### src/rtl/accumulator_pkg.sv
// Shared types, default widths and the saturating counter helper for the stream accumulator.
package accumulator_pkg;

  typedef enum logic {ACC, DONE} acc_state_t;

  localparam int N_DEF  = 8;
  localparam int CW_DEF = 8;

  function automatic int unsigned sat_inc(input int unsigned count, input int unsigned max_val);
    return (count >= max_val) ? count : count + 32'd1;
  endfunction

endpackage

### src/rtl/accumulator_if.sv
// Beat input and frame-result output handshakes of the accumulator; master drives beats and consumes results.
interface accumulator_if #(
  parameter int N  = 8,
  parameter int CW = 8
);
  logic          in_valid;
  logic          in_ready;
  logic [N-1:0]  in_data;
  logic          in_last;
  logic          out_valid;
  logic          out_ready;
  logic [N-1:0]  out_sum;
  logic          out_carry;
  logic [CW-1:0] out_count;

  modport master (
    output in_valid, in_data, in_last, out_ready,
    input  in_ready, out_valid, out_sum, out_carry, out_count
  );

  modport slave (
    input  in_valid, in_data, in_last, out_ready,
    output in_ready, out_valid, out_sum, out_carry, out_count
  );
endinterface

### src/rtl/accumulator_adder.sv
// Catalog n-bit ripple adder: purely combinational sum and carry-out.
// Latency 0; no flow control.
module accumulator_adder #(
  parameter int n = 8
) (
  input  logic [n-1:0] a_i,
  input  logic [n-1:0] b_i,
  input  logic         cin_i,
  output logic [n-1:0] sum_o,
  output logic         cout_o
);

  assign {cout_o, sum_o} = (n+1)'(a_i) + (n+1)'(b_i) + (n+1)'(cin_i);

endmodule

### src/rtl/accumulator.sv
// Stream accumulator: sums beats of a frame, presents total/sticky carry/beat count; latency 1 after last beat.
// A held result stalls input until taken; taking it and accepting the next beat may share a cycle.
module accumulator
  import accumulator_pkg::*;
#(
  parameter int N  = N_DEF,
  parameter int CW = CW_DEF
) (
  input  logic         clk,
  input  logic         rst_n,
  input  logic         clr,
  accumulator_if.slave bus
);

  localparam int unsigned CNT_MAX = (32'd1 << CW) - 32'd1;

  acc_state_t    state_q, state_d;
  logic [N-1:0]  acc_q, acc_d;
  logic          carry_q, carry_d;
  logic [CW-1:0] count_q, count_d;
  logic [N-1:0]  out_sum_q, out_sum_d;
  logic          out_carry_q, out_carry_d;
  logic [CW-1:0] out_count_q, out_count_d;

  logic [N-1:0]  sum;
  logic          cout;
  logic          out_valid;
  logic          out_fire;
  logic          in_ready;
  logic          in_fire;
  logic          carry_next;
  logic [CW-1:0] count_next;

  assign out_valid  = (state_q == DONE);
  assign out_fire   = out_valid & bus.out_ready;
  assign in_ready   = ~clr & ((state_q == ACC) | out_fire);
  assign in_fire    = bus.in_valid & in_ready;
  assign carry_next = carry_q | cout;
  assign count_next = CW'(sat_inc(32'(count_q), CNT_MAX));

  // acc/carry/count are zeroed whenever a frame closes, so in DONE the adder already sees 0 + in_data.
  accumulator_adder #(.n(N)) u_adder (
    .a_i    (acc_q),
    .b_i    (bus.in_data),
    .cin_i  (1'b0),
    .sum_o  (sum),
    .cout_o (cout)
  );

  always_comb begin
    state_d     = state_q;
    acc_d       = acc_q;
    carry_d     = carry_q;
    count_d     = count_q;
    out_sum_d   = out_sum_q;
    out_carry_d = out_carry_q;
    out_count_d = out_count_q;

    if (clr) begin
      state_d = ACC;
      acc_d   = '0;
      carry_d = 1'b0;
      count_d = '0;
    end else begin
      if (out_fire) begin
        state_d = ACC;
        acc_d   = '0;
        carry_d = 1'b0;
        count_d = '0;
      end
      if (in_fire) begin
        acc_d   = sum;
        carry_d = carry_next;
        count_d = count_next;
        if (bus.in_last) begin
          out_sum_d   = sum;
          out_carry_d = carry_next;
          out_count_d = count_next;
          acc_d       = '0;
          carry_d     = 1'b0;
          count_d     = '0;
          state_d     = DONE;
        end
      end
    end
  end

  always_ff @(posedge clk or negedge rst_n) begin
    if (!rst_n) begin
      state_q     <= ACC;
      acc_q       <= '0;
      carry_q     <= 1'b0;
      count_q     <= '0;
      out_sum_q   <= '0;
      out_carry_q <= 1'b0;
      out_count_q <= '0;
    end else begin
      state_q     <= state_d;
      acc_q       <= acc_d;
      carry_q     <= carry_d;
      count_q     <= count_d;
      out_sum_q   <= out_sum_d;
      out_carry_q <= out_carry_d;
      out_count_q <= out_count_d;
    end
  end

  assign bus.in_ready  = in_ready;
  assign bus.out_valid = out_valid;
  assign bus.out_sum   = out_sum_q;
  assign bus.out_carry = out_carry_q;
  assign bus.out_count = out_count_q;

endmodule

### src/flat_wrapper.sv
// flat-port wrapper written by rule: the top's interface ports become plain ports
module accumulator_flat import accumulator_pkg::*;
#(
  parameter int N  = N_DEF,
  parameter int CW = CW_DEF
)
  (clk, rst_n, clr, bus_in_valid, bus_in_data, bus_in_last, bus_out_ready, bus_in_ready, bus_out_valid, bus_out_sum, bus_out_carry, bus_out_count);
  accumulator_if #(.N(N), .CW(CW)) bus_i ();
  input  logic clk;
  input  logic rst_n;
  input  logic clr;
  input wire logic [$bits(bus_i.in_valid)-1:0] bus_in_valid;
  input wire logic [$bits(bus_i.in_data)-1:0] bus_in_data;
  input wire logic [$bits(bus_i.in_last)-1:0] bus_in_last;
  input wire logic [$bits(bus_i.out_ready)-1:0] bus_out_ready;
  output wire logic [$bits(bus_i.in_ready)-1:0] bus_in_ready;
  output wire logic [$bits(bus_i.out_valid)-1:0] bus_out_valid;
  output wire logic [$bits(bus_i.out_sum)-1:0] bus_out_sum;
  output wire logic [$bits(bus_i.out_carry)-1:0] bus_out_carry;
  output wire logic [$bits(bus_i.out_count)-1:0] bus_out_count;
  assign bus_i.in_valid = bus_in_valid;
  assign bus_i.in_data = bus_in_data;
  assign bus_i.in_last = bus_in_last;
  assign bus_i.out_ready = bus_out_ready;
  assign bus_in_ready = bus_i.in_ready;
  assign bus_out_valid = bus_i.out_valid;
  assign bus_out_sum = bus_i.out_sum;
  assign bus_out_carry = bus_i.out_carry;
  assign bus_out_count = bus_i.out_count;
  accumulator #(.N(N), .CW(CW)) u_core (.clk(clk), .rst_n(rst_n), .clr(clr), .bus(bus_i));
endmodule
### config.mk
export PLATFORM = asap7
export DESIGN_NAME = accumulator_flat
export DESIGN_NICKNAME = d
export VERILOG_FILES = /design/src/rtl/accumulator_pkg.sv /design/src/rtl/accumulator_if.sv /design/src/rtl/accumulator_adder.sv /design/src/rtl/accumulator.sv /design/src/flat_wrapper.sv
export SDC_FILE = /design/constraint.sdc
export NUM_CORES = 1
export LEC_CHECK = 0
export BUFFER_PORTS_ARGS = -buffer_cell BUFx2_ASAP7_75t_R
export CORE_MARGIN = 1
export CORE_UTILIZATION = 52
export CORNER = BC
export DETAILED_ROUTE_END_ITERATION = 10
export HOLD_SLACK_MARGIN = 5.0
export PLACE_DENSITY = 0.77
export SLEW_MARGIN = 20
export SYNTH_ARGS = -nofsm -noshare
export SYNTH_HDL_FRONTEND = slang
export SYNTH_SLANG_ARGS = --single-unit
export TNS_END_PERCENT = 10
### constraint.sdc
# times in ps, capacitances in fF
create_clock -name clk -period 196 [get_ports clk]
set_input_delay 9.8 -clock clk [delete_from_list [all_inputs] [get_ports clk]]
set_output_delay 9.8 -clock clk [all_outputs]
set_load 0.5 [all_outputs]
==> reports/metrics.yaml, run 1 <==
worst_setup_path:
  critPathLaunchType: "flip-flop"
  cp-end-kind: "flip-flop"
  crit_chain: "INVx1, AND2x2, FAx1, MAJx2, MAJx2, OAI22x1, XOR2x2, AO32x1"
  worstPathArrival_ps: 241
  cp_common_cell: "MAJx2"
  r2r-start: "u_core.acc_q[0]$_DFFE_PN0P_"
  crit_start: "u_core.acc_q[0]$_DFFE_PN0P_"
  worstRegToRegCells: 8
  cpPeakStageDelay_ps: 46
  slowest_stage: "DFFASRHQNx1"
  crit_required_ps: 222
  path_class: "flip-flop to flip-flop"
  path_max_fanout: 3
global_route:
  grt_max_degree: 36
  grt_pass1_vias: 2245
  gr-total-overflow: 0
  grtUsageTotal_pct: 7.88
  grt_first_pass_wirelength_microns: 998
power_and_ir_drop:
  power_uw: 609
  powerDensity_nw_per_um2: 15000
  irDropWorstVdd_uv: 4010
  p_leak_nw: 22.6
cells_and_area:
  antenna-diode-count: 0
  stdcell_count: 387
  drive_gt1_share_pct: 41.7
  nFillCells: 334
  layout.nets: 345
  syn_to_final_growth_pct: 27.2
  post-route-cell-area_sq_um: 40.7
sta:
  worst_pin_slew_ps: 117
  finalSetupViolCount: 11
  whs_ps: 7.92
  timing_hold_violations_final: 0
  fmax_ghz: 4.65
  min_period_ps: 215
  period_share_pct: 110
  max_slew_margin_pct: 63.3
  skew_ps: 3.13
  rsz0062_at_grt: "yes"
  setup_ws_ps: -18.9
  drv_slew: 0
route:
  m3_length_microns: 307
  drt_wl_total_microns: 605
  vias_per_cell: 6.36
  wl_m4_microns: 54
  wl_per_cell_microns: 1.56
  drc: 0
  dr.pass1.iters: 2
  vias: 2461
  drt-initial-drc-count: 21
  ant_nets: 0
  drt-m2-wl_microns: 220
  top_layer_used: "M5"
die:
  io_pins: 33
  die_height_microns: 9.84
  dieArea_sq_um: 96.9
  start_util_pct: 54.4
  core-area_sq_um: 58.8
  die_w_microns: 9.84
  placement_rows: 28
placement:
  port_buffers: 32
  hpwl_microns: 438
  gp_congestion: 0.523
  dp.cells: 367
  placed_cell_area_sq_um: 38.8
logic_synthesis:
  synth-main-ff-cell: "DFFASRHQNx1"
  synth_cell_type_count: 33
  synth-seq-cells: 35
  avgSynthCellArea_sq_um: 0.138
  synth_top_area_share_pct: 41.5
  async_flop_share_pct: 100
  yosys-top-cells-area: "DFFASRHQNx1, XNOR2x2, INVx1"
  synth_warnings: 1
  yosysMostFrequentCell: "INVx1"
  synth_area_leader_cell: "DFFASRHQNx1"
  synthCells: 231
  ys_seq_area_share_pct: 41.5
  synth.top_cells.by_count: "INVx1, DFFASRHQNx1, AND2x2, AO21x1, OA21x2"
  syn_area_sq_um: 32.0
clock_network:
  insertion_delay_ps: 38
  clk_pin_slew_ps: 24
  cts_buffer_depth: 2
  cts_tree: "built"
  cts_sinks: 35
  htree_levels: 2
  cts_buffers: 5
  root_buffer: "BUFx2"
hold_path:
  min_from: "bus_in_last"
  hold_path_class: "primary input to flip-flop"
  min_path_cells: 4
job:
  drv_cap: 0
outcome:
  violations: "negative setup slack"
  status: "finished with violations"
## power by group
group	internal [mW]	switching, mW
Sequential	0.221	0.0164
Clock	0.0865	0.0896
Combinational	0.104	0.0921
Total	0.411	0.198
## repair_timing
action,4_1_cts,5_1_grt
hold buffers,9,0
endpoints found under the hold margin,42,0
setup buffers,1,2
endpoints found under the setup margin,12,17
resized for setup,3,2
pin swaps,2,4
## sequential cells by signal, indices dropped and copies added, names as in the netlist
register and flops:
u_core.acc_q 8, u_core.bus.out_carry 1, u_core.bus.out_count 8, u_core.bus.out_sum 8, u_core.bus.out_valid 1, u_core.carry_q 1
u_core.count_q 8
## critical path, delay by kind of cell (launching register included)
family | cells | cell delay, ps
adder cells (fa/ha/maj) | 3 | 66
flip-flops | 1 | 46
AO/OA/AOI/OAI | 2 | 32
XOR/XNOR | 1 | 29
AND/OR/NAND/NOR | 1 | 17
buffers and inverters | 1 | 12
## cell families (layout without fill, tap and decap cells)
logic type / count (synthesis) / after routing / synth area share [%]
AND/OR/NAND/NOR: 63 / 63 / 18.4
flip-flops: 35 / 35 / 41.5
buffers and inverters: 48 / 114 / 7.52
AO/OA/AOI/OAI: 66 / 66 / 23.7
adder cells (fa/ha/maj): 5 / 5 / 2.28
XOR/XNOR: 13 / 13 / 6.52
other: 1 / 35 / 0.137
## cells in the final DEF, fill, tap and decap left out, drive strengths merged
cell and count:
MAJ 4, BUF 74, AND4 2, INV 40, FA 1, NAND3 1, AND2 15, XOR2 1
OR4 5, OR5 2, OR2 2, AND3 7, OAI21 5, AOI21 8, OA21 15, XNOR2 12
OA211 6, NAND2 7, OR3 6, AOI22 1, AO32 2, OAI22 8, NOR2 16, AO22 1
AOI211 3, TIEHI 35, AO21 16, DFFASRHQN 35, OA31 1
## metal layers
layer | track usage [%] | vias to the layer above
M5 | 2.65 | 0
M7 | 0 | -
M1 | - | 932
M6 | 0 | 0
M3 | 16.1 | 147
M4 | 2.41 | 27
M2 | 17.3 | 1355
## final timing paths
kind | endpoint | slack (ps)
max | u_core.acc_q[6]$_DFFE_PN0P_ | -19
min | u_core.acc_q[5]$_DFFE_PN0P_ | 8
max reg2reg | u_core.acc_q[6]$_DFFE_PN0P_ | -19
min reg2reg | u_core.bus.out_count[1]$_DFFE_PN0P_ | 40
max in group asynchronous | u_core.bus.out_count[4]$_DFFE_PN0P_ | 158
min in group asynchronous | u_core.bus.out_sum[4]$_DFFE_PN0P_ | 11
## layout make-up
class                           instances  area, sq um  area share (%)
Multi-Input combinational cell        147         16.5            40.5
Tie cell                               35         1.53            3.76
Timing Repair Buffer                   66         5.23            12.9
Inverter                               40         1.76            4.34
Tap cell                               56         1.63            4.01
Sequential cell                        35         13.3            32.6
Clock buffer                            8        0.787            1.94
## per-stage QoR
step                setup TNS, ps  setup WS (ps)  utilization, %
global placement            -29.7          -12.0            65.9
global route                 -144          -22.7            69.2
CTS                         -69.6          -18.6            68.8
floorplan                   -91.1          -16.5               -
finish                      -81.3          -18.9            69.2
detailed placement          -50.9          -16.1            65.9
No activity file was read; power rests on OpenSTA's default activity.
==> run 2, diff against run 1 <==
REMOVE_ABC_BUFFERS = 1   (was unset)
TNS_END_PERCENT = 1   (was 10)
==> reports/metrics.yaml, run 2 (synthesis results as in run 1) <==
outcome:
  status: "finished with violations"  # unchanged
  violations: "negative setup slack"  # unchanged
die:
  dieArea_sq_um: 96.9  # unchanged
  core-area_sq_um: 58.8  # unchanged
  die_w_microns: 9.84  # unchanged
  io_pins: 33  # unchanged
  placement_rows: 28  # unchanged
  die_height_microns: 9.84  # unchanged
  start_util_pct: 54.4  # unchanged
placement:
  hpwl_microns: 454  # was 438 microns
  gp_congestion: 0.558  # was 0.523
  pre_cts_ws_ps: -18.0  # was -16.1 ps
  port_buffers: 32  # unchanged
  dp.cells: 371  # was 367
global_route:
  grt_max_degree: 31  # was 36
  gr-total-overflow: 0  # unchanged
  grt_first_pass_wirelength_mm: 1.00  # was 998 microns
  grt_pass1_vias: 2251  # was 2245
  grtUsageTotal_pct: 7.93  # was 7.88%
sta:
  drv_slew: 0  # unchanged
  fmax_ghz: 4.63  # was 4.65 GHz
  setup_ws_ps: -20.0  # was -18.9 ps
  max_slew_margin_pct: 69.4  # was 63.3%
  finalSetupViolCount: 7  # was 11
  min_period_ps: 216  # was 215 ps
  worst_pin_slew_ps: 97.9  # was 117 ps
  period_share_pct: 110  # about the same
  rsz0062_at_grt: "yes"  # unchanged
  skew_ps: 3.53  # was 3.13 ps
  timing_hold_violations_final: 0  # unchanged
cells_and_area:
  antenna-diode-count: 0  # unchanged
  stdcell_count: 389  # was 387
  drive_gt1_share_pct: 41.7  # about the same
  nFillCells: 333  # was 334
  most-common-layout-cells: "BUFx2, INVx1, DFFASRHQNx1, TIEHIx1, BUFx3"  # unchanged
  final_common_cell: "BUFx2"  # unchanged
  syn_to_final_growth_pct: 27.4  # was 27.2%
  layout.nets: 348  # was 345
clock_network:
  insertion_delay_ps: 38  # about the same
  root_buffer: "BUFx2"  # unchanged
  clk_pin_slew_ps: 23  # was 24 ps
  htree_levels: 2  # unchanged
  cts_buffers: 5  # unchanged
  cts_buffer_depth: 2  # unchanged
  cts_sinks: 35  # unchanged
  cts_tree: "built"  # unchanged
worst_setup_path:
  worstPathArrival_ps: 241  # about the same
  endpoint: "u_core.acc_q[6]$_DFFE_PN0P_"  # unchanged
  path_max_fanout: 3  # unchanged
  crit_required_ps: 221  # was 222 ps
  cpPeakStageDelay_ps: 46  # about the same
  r2r-start: "u_core.acc_q[0]$_DFFE_PN0P_"  # unchanged
  critPathLaunchType: "flip-flop"  # unchanged
  crit_start: "u_core.acc_q[0]$_DFFE_PN0P_"  # unchanged
  path_class: "flip-flop to flip-flop"  # unchanged
  worstRegToRegCells: 8  # unchanged
  slowest_stage: "DFFASRHQNx1"  # unchanged
  cp_common_cell: "MAJx2"  # unchanged
  cp-end-kind: "flip-flop"  # unchanged
  crit_chain: "INVx1, AND2x2, FAx1, MAJx2, MAJx2, OAI22x1, XOR2x2, AO32x1"  # unchanged
  reg2reg_to: "u_core.acc_q[6]$_DFFE_PN0P_"  # unchanged
  r2r_setup_slack_ps: -20  # was -19 ps
power_and_ir_drop:
  p_leak_nw: 22.7  # was 22.6 nW
  irDropWorstVdd_uv: 3340  # was 4010 uV
  power_uw: 613  # was 609 uW
  powerDensity_nw_per_um2: 15000  # about the same
route:
  vias_per_cell: 6.21  # was 6.36
  drc: 0  # unchanged
  dr.pass1.iters: 3  # was 2
  vias: 2414  # was 2461
  drt-initial-drc-count: 31  # was 21
  ant_nets: 0  # unchanged
  drt_wl_total_microns: 605  # unchanged
  wl_per_cell_microns: 1.56  # about the same
hold_path:
  hold_path_class: "primary input to flip-flop"  # unchanged
  min_from: "bus_in_data[5]"  # was bus_in_last
job:
  drv_cap: 0  # unchanged
## run 2: changes by cell type in the layout (fill, tap and decap cells not counted), sizes merged
cell,change
BUF,+2
## run 2: worst min-delay path by stage
stage                                                      to  slack (ps)  depth (start not counted)
after global routing              u_core.acc_q[5]$_DFFE_PN0P_           8                          4
after CTS                         u_core.acc_q[5]$_DFFE_PN0P_           7                          4
after floorplan                   u_core.acc_q[0]$_DFFE_PN0P_          -7                          0
final                             u_core.acc_q[5]$_DFFE_PN0P_           8                          4
after global placement      u_core.bus.out_sum[0]$_DFFE_PN0P_          34                          1
after detailed placement  u_core.bus.out_count[6]$_DFFE_PN0P_          33                          1
## run 2: critical path: cells and delay by family (launching register included)
family | cells | cell delay [ps]
flip-flops | 1 | 46
AO/OA/AOI/OAI | 2 | 33
XOR/XNOR | 1 | 29
AND/OR/NAND/NOR | 1 | 17
buffers and inverters | 1 | 12
adder cells (fa/ha/maj) | 3 | 66
## run 2: power by group
part	total, mW	leakage (nW)	internal (mW)	switching [mW]
registers	0.237	3.78	0.221	0.0166
logic	0.196	18.4	0.104	0.0918
clock network	0.180	0.598	0.0917	0.0881
total	0.613	22.7	0.416	0.196
## run 2: cell type report
type / instances / area (sq um) / area share [%]
well taps: 56 / 1.63 / 4.01
multi-input cells: 147 / 16.3 / 40.1
repair buffers: 69 / 5.44 / 13.3
tie cells: 35 / 1.53 / 3.76
clock buffers: 7 / 0.773 / 1.90
inverters: 40 / 1.76 / 4.33
flip-flops and latches: 35 / 13.3 / 32.6
## run 2: metal layers
layer | wire, microns | part of all wire [%] | GRT usage, % | up-vias
M7 | 0 | 0 | 0 | -
M6 | 0 | 0 | 0 | 0
M5 | 23 | 3.8 | 2.60 | 0
M4 | 47 | 7.8 | 2.16 | 25
M3 | 302 | 50 | 15.9 | 122
M2 | 232 | 38 | 18.0 | 1330
M1 | - | - | - | 937
## run 2: per-stage QoR
| step | hold WS [ps] | area (sq um) | setup TNS (ps) | utilization (%) |
|---|---|---|---|---|
| 2_1_floorplan | -7.10 | 32.8 | -361 | - |
| 3_3_place_gp | 34.0 | 39.1 | -38.6 | 66.4 |
| 3_5_place_dp | 33.1 | 39.1 | -59.9 | 66.4 |
| 4_1_cts | 7.32 | 40.6 | -73.0 | 69.0 |
| 5_1_grt | 7.83 | 40.8 | -118 | 69.3 |
| 6_report | 7.59 | 40.8 | -77.9 | 69.3 |
## run 2: timing repair
action,in CTS,in global routing
setup buffers,1,1
endpoints found under the hold margin,40,0
gates resized for setup,1,2
hold buffers,9,0
pin swaps,3,2
endpoints found under the setup margin,7,9
